==> src/rtl/tdm_pkg.sv <==
// rtl/tdm_pkg.sv - shared TDM frame constants and types
package tdm_pkg;

  localparam int NUM_SLOTS = 8;

  typedef logic [2:0] slot_t;

  typedef enum logic {
    HUNT = 1'b0,
    RUN  = 1'b1
  } state_t;

endpackage

==> src/rtl/tdm_slot_counter.sv <==
// rtl/tdm_slot_counter.sv - 3-bit wrapping slot pointer
module tdm_slot_counter
  import tdm_pkg::*;
(
  input  logic  clk,
  input  logic  rst,
  input  logic  clr_to_one,
  input  logic  inc,
  output slot_t slot
);

  // Slot pointer: clr_to_one restarts a frame after its slot-0 write, inc wraps 7->0.
  always_ff @(posedge clk) begin
    if (rst) begin
      slot <= '0;
    end else if (clr_to_one) begin
      slot <= slot_t'(1);
    end else if (inc) begin
      slot <= slot + slot_t'(1);
    end
  end

endmodule

==> src/rtl/tdm_demux_1x8.sv <==
// rtl/tdm_demux_1x8.sv - 1:8 TDM receive demultiplexer with sync lock
module tdm_demux_1x8
  import tdm_pkg::*;
#(
  parameter int WIDTH = 8
) (
  input  logic             clk,
  input  logic             rst,
  input  logic [WIDTH-1:0] din,
  input  logic             valid,
  input  logic             sync,
  output logic [WIDTH-1:0] D0,
  output logic [WIDTH-1:0] D1,
  output logic [WIDTH-1:0] D2,
  output logic [WIDTH-1:0] D3,
  output logic [WIDTH-1:0] D4,
  output logic [WIDTH-1:0] D5,
  output logic [WIDTH-1:0] D6,
  output logic [WIDTH-1:0] D7,
  output logic             frame_valid,
  output logic             sync_err,
  output logic [2:0]       slot,
  output logic             locked
);

  state_t           state;
  slot_t            cur_slot;
  logic [WIDTH-1:0] shadow [NUM_SLOTS-1];
  logic [WIDTH-1:0] d_q    [NUM_SLOTS];

  logic  lock_beat;
  logic  run_beat;
  logic  err_beat;
  logic  restart;
  logic  advance;
  logic  publish;
  slot_t wr_slot;

  // Beat classification: a sync beat in HUNT or a mid-frame sync both restart at slot 0.
  always_comb begin
    lock_beat = (state == HUNT) && valid && sync;
    run_beat  = (state == RUN) && valid;
    err_beat  = run_beat && sync && (cur_slot != '0);
    restart   = lock_beat || err_beat;
    advance   = run_beat && !err_beat;
    publish   = advance && (cur_slot == slot_t'(NUM_SLOTS - 1));
    wr_slot   = restart ? slot_t'(0) : cur_slot;
  end

  tdm_slot_counter u_slot_counter (
    .clk        (clk),
    .rst        (rst),
    .clr_to_one (restart),
    .inc        (advance),
    .slot       (cur_slot)
  );

  // Lock state: enter RUN on the first synced beat, leave only on reset.
  always_ff @(posedge clk) begin
    if (rst) begin
      state <= HUNT;
    end else if (lock_beat) begin
      state <= RUN;
    end
  end

  // Shadow file for slots 0..6; slot 7 goes straight to the publish registers.
  always_ff @(posedge clk) begin
    if (rst) begin
      for (int i = 0; i < NUM_SLOTS - 1; i++) shadow[i] <= '0;
    end else if (restart || advance) begin
      for (int i = 0; i < NUM_SLOTS - 1; i++) begin
        if (wr_slot == slot_t'(i)) shadow[i] <= din;
      end
    end
  end

  // Publish a complete frame atomically on the slot-7 write and flag the pulses.
  always_ff @(posedge clk) begin
    if (rst) begin
      for (int i = 0; i < NUM_SLOTS; i++) d_q[i] <= '0;
      frame_valid <= 1'b0;
      sync_err    <= 1'b0;
    end else begin
      frame_valid <= publish;
      sync_err    <= err_beat;
      if (publish) begin
        for (int i = 0; i < NUM_SLOTS - 1; i++) d_q[i] <= shadow[i];
        d_q[NUM_SLOTS-1] <= din;
      end
    end
  end

  assign D0     = d_q[0];
  assign D1     = d_q[1];
  assign D2     = d_q[2];
  assign D3     = d_q[3];
  assign D4     = d_q[4];
  assign D5     = d_q[5];
  assign D6     = d_q[6];
  assign D7     = d_q[7];
  assign slot   = cur_slot;
  assign locked = (state == RUN);

endmodule

==> config.mk <==
export PLATFORM = asap7
export DESIGN_NAME = tdm_demux_1x8
export DESIGN_NICKNAME = d
export VERILOG_FILES = /design/src/rtl/tdm_pkg.sv /design/src/rtl/tdm_slot_counter.sv /design/src/rtl/tdm_demux_1x8.sv
export SDC_FILE = /design/constraint.sdc
export NUM_CORES = 1
export LEC_CHECK = 0
export BUFFER_PORTS_ARGS = -buffer_cell BUFx3_ASAP7_75t_R
export CAP_MARGIN = 10
export CORE_ASPECT_RATIO = 0.5
export CORE_UTILIZATION = 52
export CORNER = WC
export CTS_CLUSTER_SIZE = 16
export DETAILED_ROUTE_END_ITERATION = 8
export PLACE_DENSITY_LB_ADDON = 0.12
export SYNTH_ARGS = -nofsm -noshare
export SYNTH_HDL_FRONTEND = slang
export SYNTH_SLANG_ARGS = --single-unit
==> constraint.sdc <==
# times in ps, capacitances in fF
create_clock -name clk -period 367 [get_ports clk]
set_input_delay 73.4 -clock clk [delete_from_list [all_inputs] [get_ports clk]]
set_output_delay 73.4 -clock clk [all_outputs]
set_load 1 [all_outputs]
==> impl_metrics.py, run 1 <==
metrics = {
    "logic_synthesis": {
        "synth_area_um2": 78.0,
        "yosysUniqueCellTypes": 22,
        "synth.net_count": 592,
        "avgSynthCellArea_um2": 0.134,
        "synth_comb_area_leader": "compound AO/OA/AOI/OAI gates",
        "synth_common_cells": "DFFHQNx1, INVx1, AO21x1",
        "synth_top_area_frac": 0.471,
        "synthArstFlopShare": 0,
        "synth_fa_ha_area_frac": 0,
        "synth_top_area_cell": "DFFHQNx1",
        "synth_ff_type": "DFFHQNx1",
        "synth_xor_xnor_area_share": 0.00206,
        "synth-simple-area-share": 0.0785,
        "seq_area_frac_synth": 0.471,
        "yosys_warnings": 1,
        "synth_cells": 580,
        "yosys_register_bits": 126,
        "synth-compound-area-share": 0.285,
        "yosysMostFrequentCell": "DFFHQNx1",
        "synth_area_leaders": "DFFHQNx1, AO21x1, OA211x2, OA21x2, AOI21x1",
    },
    "power": {
        "vdd_drop_max_v": 0.00367,
        "power_leakage_nw": 1360,
        "powerDensity_nw_per_um2": 8470,
    },
    "cts": {
        "htree_levels": 4,
        "clk_pin_slew_ps": 22,
        "clock_latency_ps": 121,
        "cts_made_buffers": 17,
        "clock_sinks": 126,
        "cts_tree": "done",
        "root_buffer": "BUFx4",
        "max-clock-path-buffers": 2,
    },
    "global_route": {
        "grt_usage": 0.0876,
        "grt_max_degree": 79,
        "grt_pass1_vias": 4739,
        "grt_first_pass_wirelength_um": 2260,
        "grt_overflow": 0,
    },
    "worst_setup_path": {
        "path_class": "flop to flop",
        "worst_ep_required_time_ps": 479,
        "cp_data_arrival_time_ps": 481,
        "cp-start-kind": "flop",
        "cp_slowest_stage_delay_ps": 87,
        "crit_top_cell": "OA21x2",
        "cp_top_family": "simple AND/OR/NAND/NOR gates",
        "cp_cell_sequence": "BUFx3 -> OR2x2 -> OR4x1 -> BUFx6f -> OA21x2 -> OA21x2",
        "crit_fanout": 24,
        "cpMaxStageDelayCell": "DFFHQNx1",
        "endpoint_kind": "flop",
        "path_buf_inv": 2,
    },
    "floorplanning": {
        "coreArea_um2": 145,
        "die-area_um2": 206,
        "die_h_um": 10.7,
        "pin_count": 82,
        "num_rows": 31,
        "start_util": 0.539,
        "die_x_um": 19.3,
    },
    "sta": {
        "hold_viol": 0,
        "whs_ps": 5.02,
        "slew_violations": 0,
        "min_period_ps": 368,
        "worst_slack_ps": -1.13,
        "worst_slew_pin_slew_ps": 172,
        "rsz0062_at_grt": "true",
        "final.setup.tns_ps": -5.79,
        "fin_skew_ps": 7.74,
        "finalSetupViolCount": 11,
        "relSlewSlack": 0.463,
        "fmax_ghz": 2.72,
        "period_share": 1.00,
    },
    "placed_design": {
        "dp_hpwl_um": 894,
        "place.gp.congestion": 0.539,
        "io_buffer_count": 81,
        "pre_cts_slack_ps": 5.73,
    },
    "route": {
        "wl_per_cell_um": 1.98,
        "avgViaCountPerCell": 6.99,
        "final_antenna_net_count": 0,
        "firstDrtPassIters": 4,
        "drt_iter0_markers": 135,
        "vias": 5008,
        "finalWirelength_um": 1420,
        "drc_errors": 0,
    },
    "outcome": {
        "violations": "negative setup slack",
        "status": "finished with violations",
    },
    "cells_and_area": {
        "fin_nets": 653,
        "layout-drive-gt1-share": 0.417,
        "final_util": 0.609,
        "antenna_cells": 0,
        "area_growth_pct": 13.0,
    },
    "worst_hold_path": {
        "hp-class": "input port to flop",
    },
    "flow_run": {
        "drv_cap": 0,
    },
}
[final cells by class]
type	count	area [um^2]
Fill cell	759	56.5
Sequential cell	126	36.7
Multi-Input combinational cell	283	28.7
Timing Repair Buffer	116	10.5
Clock buffer	24	5.28
Inverter	97	4.36
Tap cell	62	1.81
Clock inverter	8	0.729
[registers in the layout, summed over array words and instances, names as in the netlist]
register / count
frame_valid: 1
d_q: 64
sync_err: 1
u_slot_counter.slot: 3
shadow: 56
locked: 1
[kinds of logic after synthesis]
kind of cell,Yosys count
AOI/OAI and AO/OA,215
xor gates and xnor gates,1
buffers and inverters,171
DFF,126
and+or+nand+nor,67
[worst reg2reg max path: stages (launching register included)]
cell and delay (ps):
DFFHQNx1 87, BUFx3 38, OR2x2 37, OR4x1 75, BUFx6f 46, OA21x2 52
OA21x2 26
[cell usage in the layout, fill, tap and decap left out, types with 5 or more instances in the layout]
cell      synthesis  routed
OA21x2           55      55
NAND2x1          29      25
INVx1            92      91
DFFHQNx1        126     126
BUFx10            0      18
NOR2x1           10      10
BUFx2            33      22
AO21x1           71      71
OR4x1             6       6
BUFx6f           24       8
AND3x1           10      10
AOI21x1          38      38
OA211x2          51      51
BUFx3            11      84
INVx2             5       5
[routing by layer]
layer  wire [um]  vias up  GRT usage
M1             -     1998          -
M7             0        -          0
M6             0        0          0
M5            54        0     0.0319
M4           158       61     0.0328
M2           605     2642      0.213
M3           596      307      0.153
[through the flow]
stage	instances	cell area [um^2]	total power (W)
after floorplan	580	78.3	0.000361
after global placement	671	80.8	0.000369
after detailed placement	671	80.8	0.000370
after CTS	711	87.5	0.000748
after global routing	716	88.1	0.000762
final	716	88.1	0.000747
[where the power goes]
group | internal (W) | switching [W] | leakage [nW]
combinational | 0.0000161 | 0.0000191 | 919
sequential | 0.000323 | 0.00000131 | 317
clock | 0.000247 | 0.000138 | 123
total | 0.000586 | 0.000159 | 1360
[path summary, 6_finish.rpt]
check | from | end | slack (ps) | depth (start not counted)
worst min register to register | d_q[1][10]$_SDFFCE_PN0P_ | d_q[1][10]$_SDFFCE_PN0P_ | 78 | 1
worst min-delay path | din[4] | shadow[1][4]$_SDFFCE_PN0P_ | 5 | 2
worst max register to register | locked$_SDFFE_PP0P_ | d_q[0][27]$_SDFFCE_PN0P_ | -1 | 6
worst max-delay path | locked$_SDFFE_PP0P_ | d_q[0][27]$_SDFFCE_PN0P_ | -1 | 6
[timing repair]
action / 4_1_cts / 5_1_grt
setup buffers: 6 / 0
hold buffers: 2 / 4
pin swaps: 7 / 15
hold endpoints to repair: 3 / 7
gates resized for setup: 3 / 6
gates cloned: 0 / 1
endpoints found under the setup margin: 8 / 81
(Power assumes the default switching activity.)
==> run 2: changes to the inputs <==
--- a/config.mk
+++ b/config.mk
@@ -12,7 +12,9 @@
 export CORNER = WC
 export CTS_CLUSTER_SIZE = 16
 export DETAILED_ROUTE_END_ITERATION = 8
-export PLACE_DENSITY_LB_ADDON = 0.12
+export MAX_ROUTING_LAYER = M5
+export PLACE_DENSITY = 0.77
+export RECOVER_POWER = 100
 export SYNTH_ARGS = -nofsm -noshare
 export SYNTH_HDL_FRONTEND = slang
 export SYNTH_SLANG_ARGS = --single-unit
==> run 2 against run 1 <==
Net effect: the run still ends with negative setup slack unresolved; maximum frequency down 2.5%; utilization down 0.060 points; combinational power up 2%; global-route usage up 2.4 points; clock power down 5.2%; clock skew down 0.077 ps; cell count down 0.14%; non-clock buffer count up 2; die area unchanged; sequential share of layout area about the same; cell area about the same; critical path type is now flop to primary output; largest power group unchanged.
==> impl_metrics.py, run 2 (synthesis gave the netlist of run 1 again) <==
metrics = {
    "power": {
        "vdd_drop_max_v": 0.00281,
        "power_frac_clock": 0.502,
        "powerDensity_nw_per_um2": 8270,
        "p_int_w": 0.000582,
        "power_leakage_nw": 1370,
        "switching_share": 0.199,
        "power_switching_w": 0.000144,
        "seqPwrFrac": 0.447,
        "power_frac_comb": 0.050,
    },
    "route": {
        "finalWirelength_um": 1400,
        "wl_m3_um": 618,
        "avgViaCountPerCell": 7.00,
        "wl_m4_um": 142,
        "firstDrtPassIters": 4,
        "wirelength_m2_um": 578,
        "drc_errors": 0,
        "vias": 5002,
        "final_antenna_net_count": 0,
        "drt_iter0_markers": 153,
        "wl_per_cell_um": 1.96,
    },
    "sta": {
        "fin_skew_ps": 7.67,
        "relSlewSlack": 0.393,
        "slew_violations": 0,
        "rsz0062_at_grt": "true",
        "period_share": 1.03,
        "min_period_ps": 377,
        "finalSetupViolCount": 37,
        "fmax_ghz": 2.65,
        "final.setup.tns_ps": -66.2,
        "hold_viol": 0,
        "worst_slew_pin_slew_ps": 194,
        "worst_slack_ps": -10.4,
    },
    "global_route": {
        "grt_max_degree": 79,
        "grt_pass1_vias": 4612,
        "top_usage_layer": "M2",
        "grt_usage": 0.112,
        "grt_first_pass_wirelength_um": 2230,
        "m3_usage": 0.153,
        "grt_overflow": 0,
        "use_m2": 0.208,
        "use_m4": 0.0274,
    },
    "floorplanning": {
        "die-area_um2": 206,
        "num_rows": 31,
        "die_x_um": 19.3,
        "pin_count": 82,
        "die_h_um": 10.7,
        "start_util": 0.539,
        "coreArea_um2": 145,
    },
    "flow_run": {
        "drv_cap": 0,
    },
    "worst_setup_path": {
        "path_class": "flop to primary output",
        "cp-start-kind": "flop",
        "reg2regPathDepth": 6,
        "crit-reg2reg-launch": "locked$_SDFFE_PP0P_",
        "startpoint": "locked$_SDFFE_PP0P_",
        "crit_fanout": 4,
        "cp_data_arrival_time_ps": 304,
        "endpoint_kind": "primary output",
        "worst_ep_required_time_ps": 294,
    },
    "cells_and_area": {
        "area_growth_pct": 12.8,
        "fin_nets": 655,
        "final_area_um2": 88.0,
        "antenna_cells": 0,
        "instances_no_fill": 715,
        "layout_common_cells": "DFFHQNx1, INVx1, BUFx3, AO21x1, OA21x2",
        "regMostFlops": "d_q",
        "final_common_cell": "DFFHQNx1",
        "final_util": 0.608,
        "layout-drive-gt1-share": 0.418,
        "largest_reg_flops": 64,
        "reg_top3": "d_q x64, shadow x56, u_slot_counter.slot x3",
    },
    "outcome": {
        "status": "finished with violations",
        "violations": "negative setup slack",
    },
    "worst_hold_path": {
        "hp-class": "input port to flop",
        "holdPathStages": 2,
        "hp-start": "din[0]",
    },
    "placed_design": {
        "dp_cells": 673,
        "io_buffer_count": 81,
        "dp_hpwl_um": 921,
        "place.gp.congestion": 0.580,
        "pre_cts_slack_ps": -3.70,
        "postPlaceCellArea_um2": 81.2,
    },
    "cts": {
        "max-clock-path-buffers": 2,
        "clock_latency_ps": 121,
        "clock_sinks": 126,
        "htree_levels": 4,
        "cts_made_buffers": 17,
        "cts_tree": "done",
        "clk_pin_slew_ps": 21,
        "root_buffer": "BUFx4",
    },
}
==> run 2: power groups by stage <==
stage,clock network [W],registers (W),logic (W)
4_1_cts,0.000366,0.000326,0.0000351
5_1_grt,0.000378,0.000325,0.0000382
6_report,0.000365,0.000325,0.0000367
3_3_place_gp,0,0.000336,0.0000335
2_1_floorplan,0,0.000336,0.0000250
3_5_place_dp,0,0.000336,0.0000337
==> run 2: path summary, 6_finish.rpt <==
check	slack, ps	endpoint
max	-10	locked
min	5	shadow[2][0]$_SDFFCE_PN0P_
max reg2reg	-6	shadow[5][2]$_SDFFCE_PN0P_
min reg2reg	77	d_q[0][2]$_SDFFCE_PN0P_
==> run 2: final cells by class <==
type,count,area (um^2)
clock buffers,28,5.51
multi-input cells,283,28.7
flip-flops and latches,126,36.7
clock inverters,1,0.0729
inverters,97,4.34
repair buffers,118,10.8
well taps,62,1.81
fillers,715,56.6
==> run 2: repair_timing <==
item                                   CTS  global route
setup buffers                            5             6
gates resized for setup                  5             9
endpoints found under the hold margin    1             4
hold buffers                             1             2
setup endpoints to repair               28            97
pin swaps                                5             9
==> run 2: critical path, cell delays in order, from the launching register on <==
cell	delay, ps
DFFHQNx1	83
BUFx3	41
INVx3	14
BUFx6f	25
BUFx6f	22
==> run 2: stage by stage <==
| stage | hold slack [ps] | total power [W] |
|---|---|---|
| 6_report | 4.83 | 0.000727 |
| 4_1_cts | 1.05 | 0.000727 |
| 3_3_place_gp | 77.8 | 0.000370 |
| 2_1_floorplan | 75.6 | 0.000361 |
| 5_1_grt | 0.618 | 0.000741 |
| 3_5_place_dp | 78.3 | 0.000370 |
==> run 2: per-layer routing <==
| layer | part of all wire | up-vias |
|---|---|---|
| M1 | - | 1999 |
| M2 | 0.41 | 2660 |
| M3 | 0.44 | 281 |
| M4 | 0.10 | 62 |
| M5 | 0.042 | 0 |
| M6 | 0 | 0 |
| M7 | 0 | - |
==> run 3: changes to the inputs <==
--- a/config.mk
+++ b/config.mk
@@ -8,13 +8,16 @@
 export BUFFER_PORTS_ARGS = -buffer_cell BUFx3_ASAP7_75t_R
 export CAP_MARGIN = 10
 export CORE_ASPECT_RATIO = 0.5
-export CORE_UTILIZATION = 52
+export CORE_UTILIZATION = 53
 export CORNER = WC
 export CTS_CLUSTER_SIZE = 16
 export DETAILED_ROUTE_END_ITERATION = 8
+export GPL_ROUTABILITY_DRIVEN = 0
 export MAX_ROUTING_LAYER = M5
-export PLACE_DENSITY = 0.77
+export PLACE_DENSITY = 0.78
 export RECOVER_POWER = 100
 export SYNTH_ARGS = -nofsm -noshare
 export SYNTH_HDL_FRONTEND = slang
+export SYNTH_HIERARCHICAL = 1
+export SYNTH_MINIMUM_KEEP_SIZE = 0
 export SYNTH_SLANG_ARGS = --single-unit
==> run 3 against run 2 <==
Net effect: the flow still finishes with violations (negative setup slack); cell count is 2.9% lower; critical path depth rose by 1; largest cell class unchanged; clock skew is 0.94 ps higher; sequential power about the same.
==> impl_metrics.py, run 3 <==
metrics = {
    "route": {
        "firstDrtPassIters": 4,
        "drc_errors": 0,
        "final_antenna_net_count": 0,
        "finalWirelength_um": 1530,
        "avgViaCountPerCell": 7.79,
        "vias": 5408,
        "drt_iter0_markers": 188,
        "wl_per_cell_um": 2.21,
    },
    "logic_synthesis": {
        "synth_area_leaders": "DFFHQNx1, AOI221x1, AND2x2, BUFx2, INVx1",
        "synthArstFlopShare": 0,
        "synth_common_cells": "DFFHQNx1, INVx1, AOI221x1",
        "synth_top_area_cell": "DFFHQNx1",
        "yosysMostFrequentCell": "DFFHQNx1",
        "yosysUniqueCellTypes": 26,
        "synth_area_um2": 83.9,
        "yosys_warnings": 33,
        "synth_cells": 561,
        "avgSynthCellArea_um2": 0.149,
        "seq_area_frac_synth": 0.438,
        "yosys_register_bits": 126,
        "synth_ff_type": "DFFHQNx1",
        "synth.net_count": 573,
        "synth_top_area_frac": 0.438,
    },
    "placed_design": {
        "io_buffer_count": 81,
        "dp_cells": 658,
        "dp_hpwl_um": 1040,
    },
    "power": {
        "vdd_drop_max_v": 0.00320,
        "powerDensity_nw_per_um2": 7470,
        "power_leakage_nw": 1290,
    },
    "cts": {
        "clock_latency_ps": 123,
        "cts_tree": "done",
        "max-clock-path-buffers": 2,
        "htree_levels": 4,
        "cts_made_buffers": 17,
        "clock_sinks": 126,
        "root_buffer": "BUFx4",
        "clk_pin_slew_ps": 24,
    },
    "sta": {
        "hold_viol": 0,
        "fmax_ghz": 2.71,
        "fin_skew_ps": 8.60,
        "rsz0062_at_grt": "true",
        "period_share": 1.01,
        "slew_violations": 0,
        "finalSetupViolCount": 9,
        "worst_slew_pin_slew_ps": 126,
        "min_period_ps": 369,
        "whs_ps": 2.63,
        "relSlewSlack": 0.605,
        "worst_slack_ps": -2.26,
    },
    "global_route": {
        "grt_max_degree": 47,
        "grt_overflow": 0,
        "grt_first_pass_wirelength_um": 2430,
        "grt_pass1_vias": 4895,
        "grt_usage": 0.113,
    },
    "worst_setup_path": {
        "cp-start-kind": "flop",
        "cp_data_arrival_time_ps": 461,
        "endpoint_kind": "flop",
        "cpMaxStageDelayCell": "DFFHQNx1",
        "cp_cell_sequence": "BUFx3 -> OR2x6 -> OR4x1 -> BUFx10 -> AOI221x1",
        "worst_ep_required_time_ps": 459,
        "path_class": "flop to flop",
        "cp_slowest_stage_delay_ps": 81,
        "crit_fanout": 38,
    },
    "floorplanning": {
        "die-area_um2": 216,
        "pin_count": 82,
        "num_rows": 32,
        "die_x_um": 19.8,
        "die_h_um": 10.9,
        "coreArea_um2": 153,
        "start_util": 0.548,
    },
    "cells_and_area": {
        "regMostFlops": "d_q",
        "largest_reg_flops": 64,
        "layout_common_cells": "DFFHQNx1, INVx1, AOI221x1, BUFx2, AND2x2",
        "layout-drive-gt1-share": 0.387,
        "final_util": 0.617,
        "fin_nets": 629,
        "area_growth_pct": 12.6,
        "final_common_cell": "DFFHQNx1",
        "reg_top3": "d_q x64, shadow x56, u_slot_counter/slot x3",
        "antenna_cells": 0,
        "instances_no_fill": 694,
    },
    "outcome": {
        "status": "finished with violations",
        "violations": "negative setup slack",
    },
    "worst_hold_path": {
        "hp-class": "input port to flop",
    },
    "flow_run": {
        "drv_cap": 0,
    },
}
-- run 3: cell types whose count changed in the layout (fill, tap and decap cells not counted), sizes merged, moves of 10 or more --
cell	before	now
OA211	51	24
AND2	4	58
INV	98	112
BUF	146	133
NAND2	29	2
AOI21	38	0
OR4	6	19
AOI221	0	88
AOI211	0	17
OR5	1	11
OA21	55	3
AO21	71	1
-- run 3: worst paths after layout --
path	from	slack [ps]	end	depth (start not counted)
worst max-delay path	locked$_SDFFE_PP0P_	-2	d_q[0][18]$_SDFFCE_PN0P_	5
worst min-delay path	din[7]	3	shadow[0][7]$_SDFFCE_PN0P_	3
worst min register to register	shadow[3][5]$_SDFFCE_PN0P_	84	shadow[3][5]$_SDFFCE_PN0P_	1
worst max register to register	locked$_SDFFE_PP0P_	-2	d_q[0][18]$_SDFFCE_PN0P_	5
-- run 3: power by group --
part           leakage [nW]  internal [W]   total, W  switching, W
Clock                   106      0.000200   0.000347      0.000147
Sequential              318      0.000324   0.000326    0.00000152
Combinational           864     0.0000104  0.0000321     0.0000209
-- run 3: layer usage --
metal  vias to the layer above  global-route usage  routed length, um
M7                           -                   -                  0
M4                          84              0.0292                157
M3                         327               0.148                673
M2                        2928               0.224                645
M1                        2069                   -                  -
M6                           0                   -                  0
M5                           0              0.0283                 56
-- run 3: kinds of logic after synthesis --
logic type	after synthesis	share of synthesized area
AOI/OAI and AO/OA	134	0.289
xor gates and xnor gates	1	0.00191
buffers and inverters	178	0.134
DFF	126	0.438
and+or+nand+nor	122	0.137
-- run 3: timing repair --
item,4_1_cts,5_1_grt
hold endpoints to repair,1,0
resized for setup,5,10
setup buffers,1,1
endpoints found under the setup margin,5,76
pin swaps,2,1
hold buffers,2,0
-- run 3: cell type report --
type	count	area (um^2)
repair buffers	113	9.42
clock inverters	12	1.62
clock buffers	20	4.13
multi-input cells	257	36.1
inverters	102	4.56
well taps	64	1.87
fillers	721	58.6
flip-flops and latches	126	36.7
-- run 3: through the flow --
| step | setup WS, ps | cell area [um^2] | TNS [ps] | total power (W) |
|---|---|---|---|---|
| floorplan | -46.8 | 84.3 | -295 | 0.000359 |
| global placement | 9.38 | 88.9 | 0 | 0.000367 |
| detailed placement | 6.59 | 88.9 | 0 | 0.000367 |
| CTS | 1.73 | 95.1 | 0 | 0.000705 |
| global route | -9.37 | 94.4 | -165 | 0.000719 |
| finish | -2.26 | 94.4 | -11.0 | 0.000705 |
-- run 3: worst max-delay path, delay by kind of cell, from the launching register on --
family	cells	cell delay, ps
AO/OA/AOI/OAI	1	31
AND/OR/NAND/NOR	2	113
buffers and inverters	2	99
flip-flops	1	81
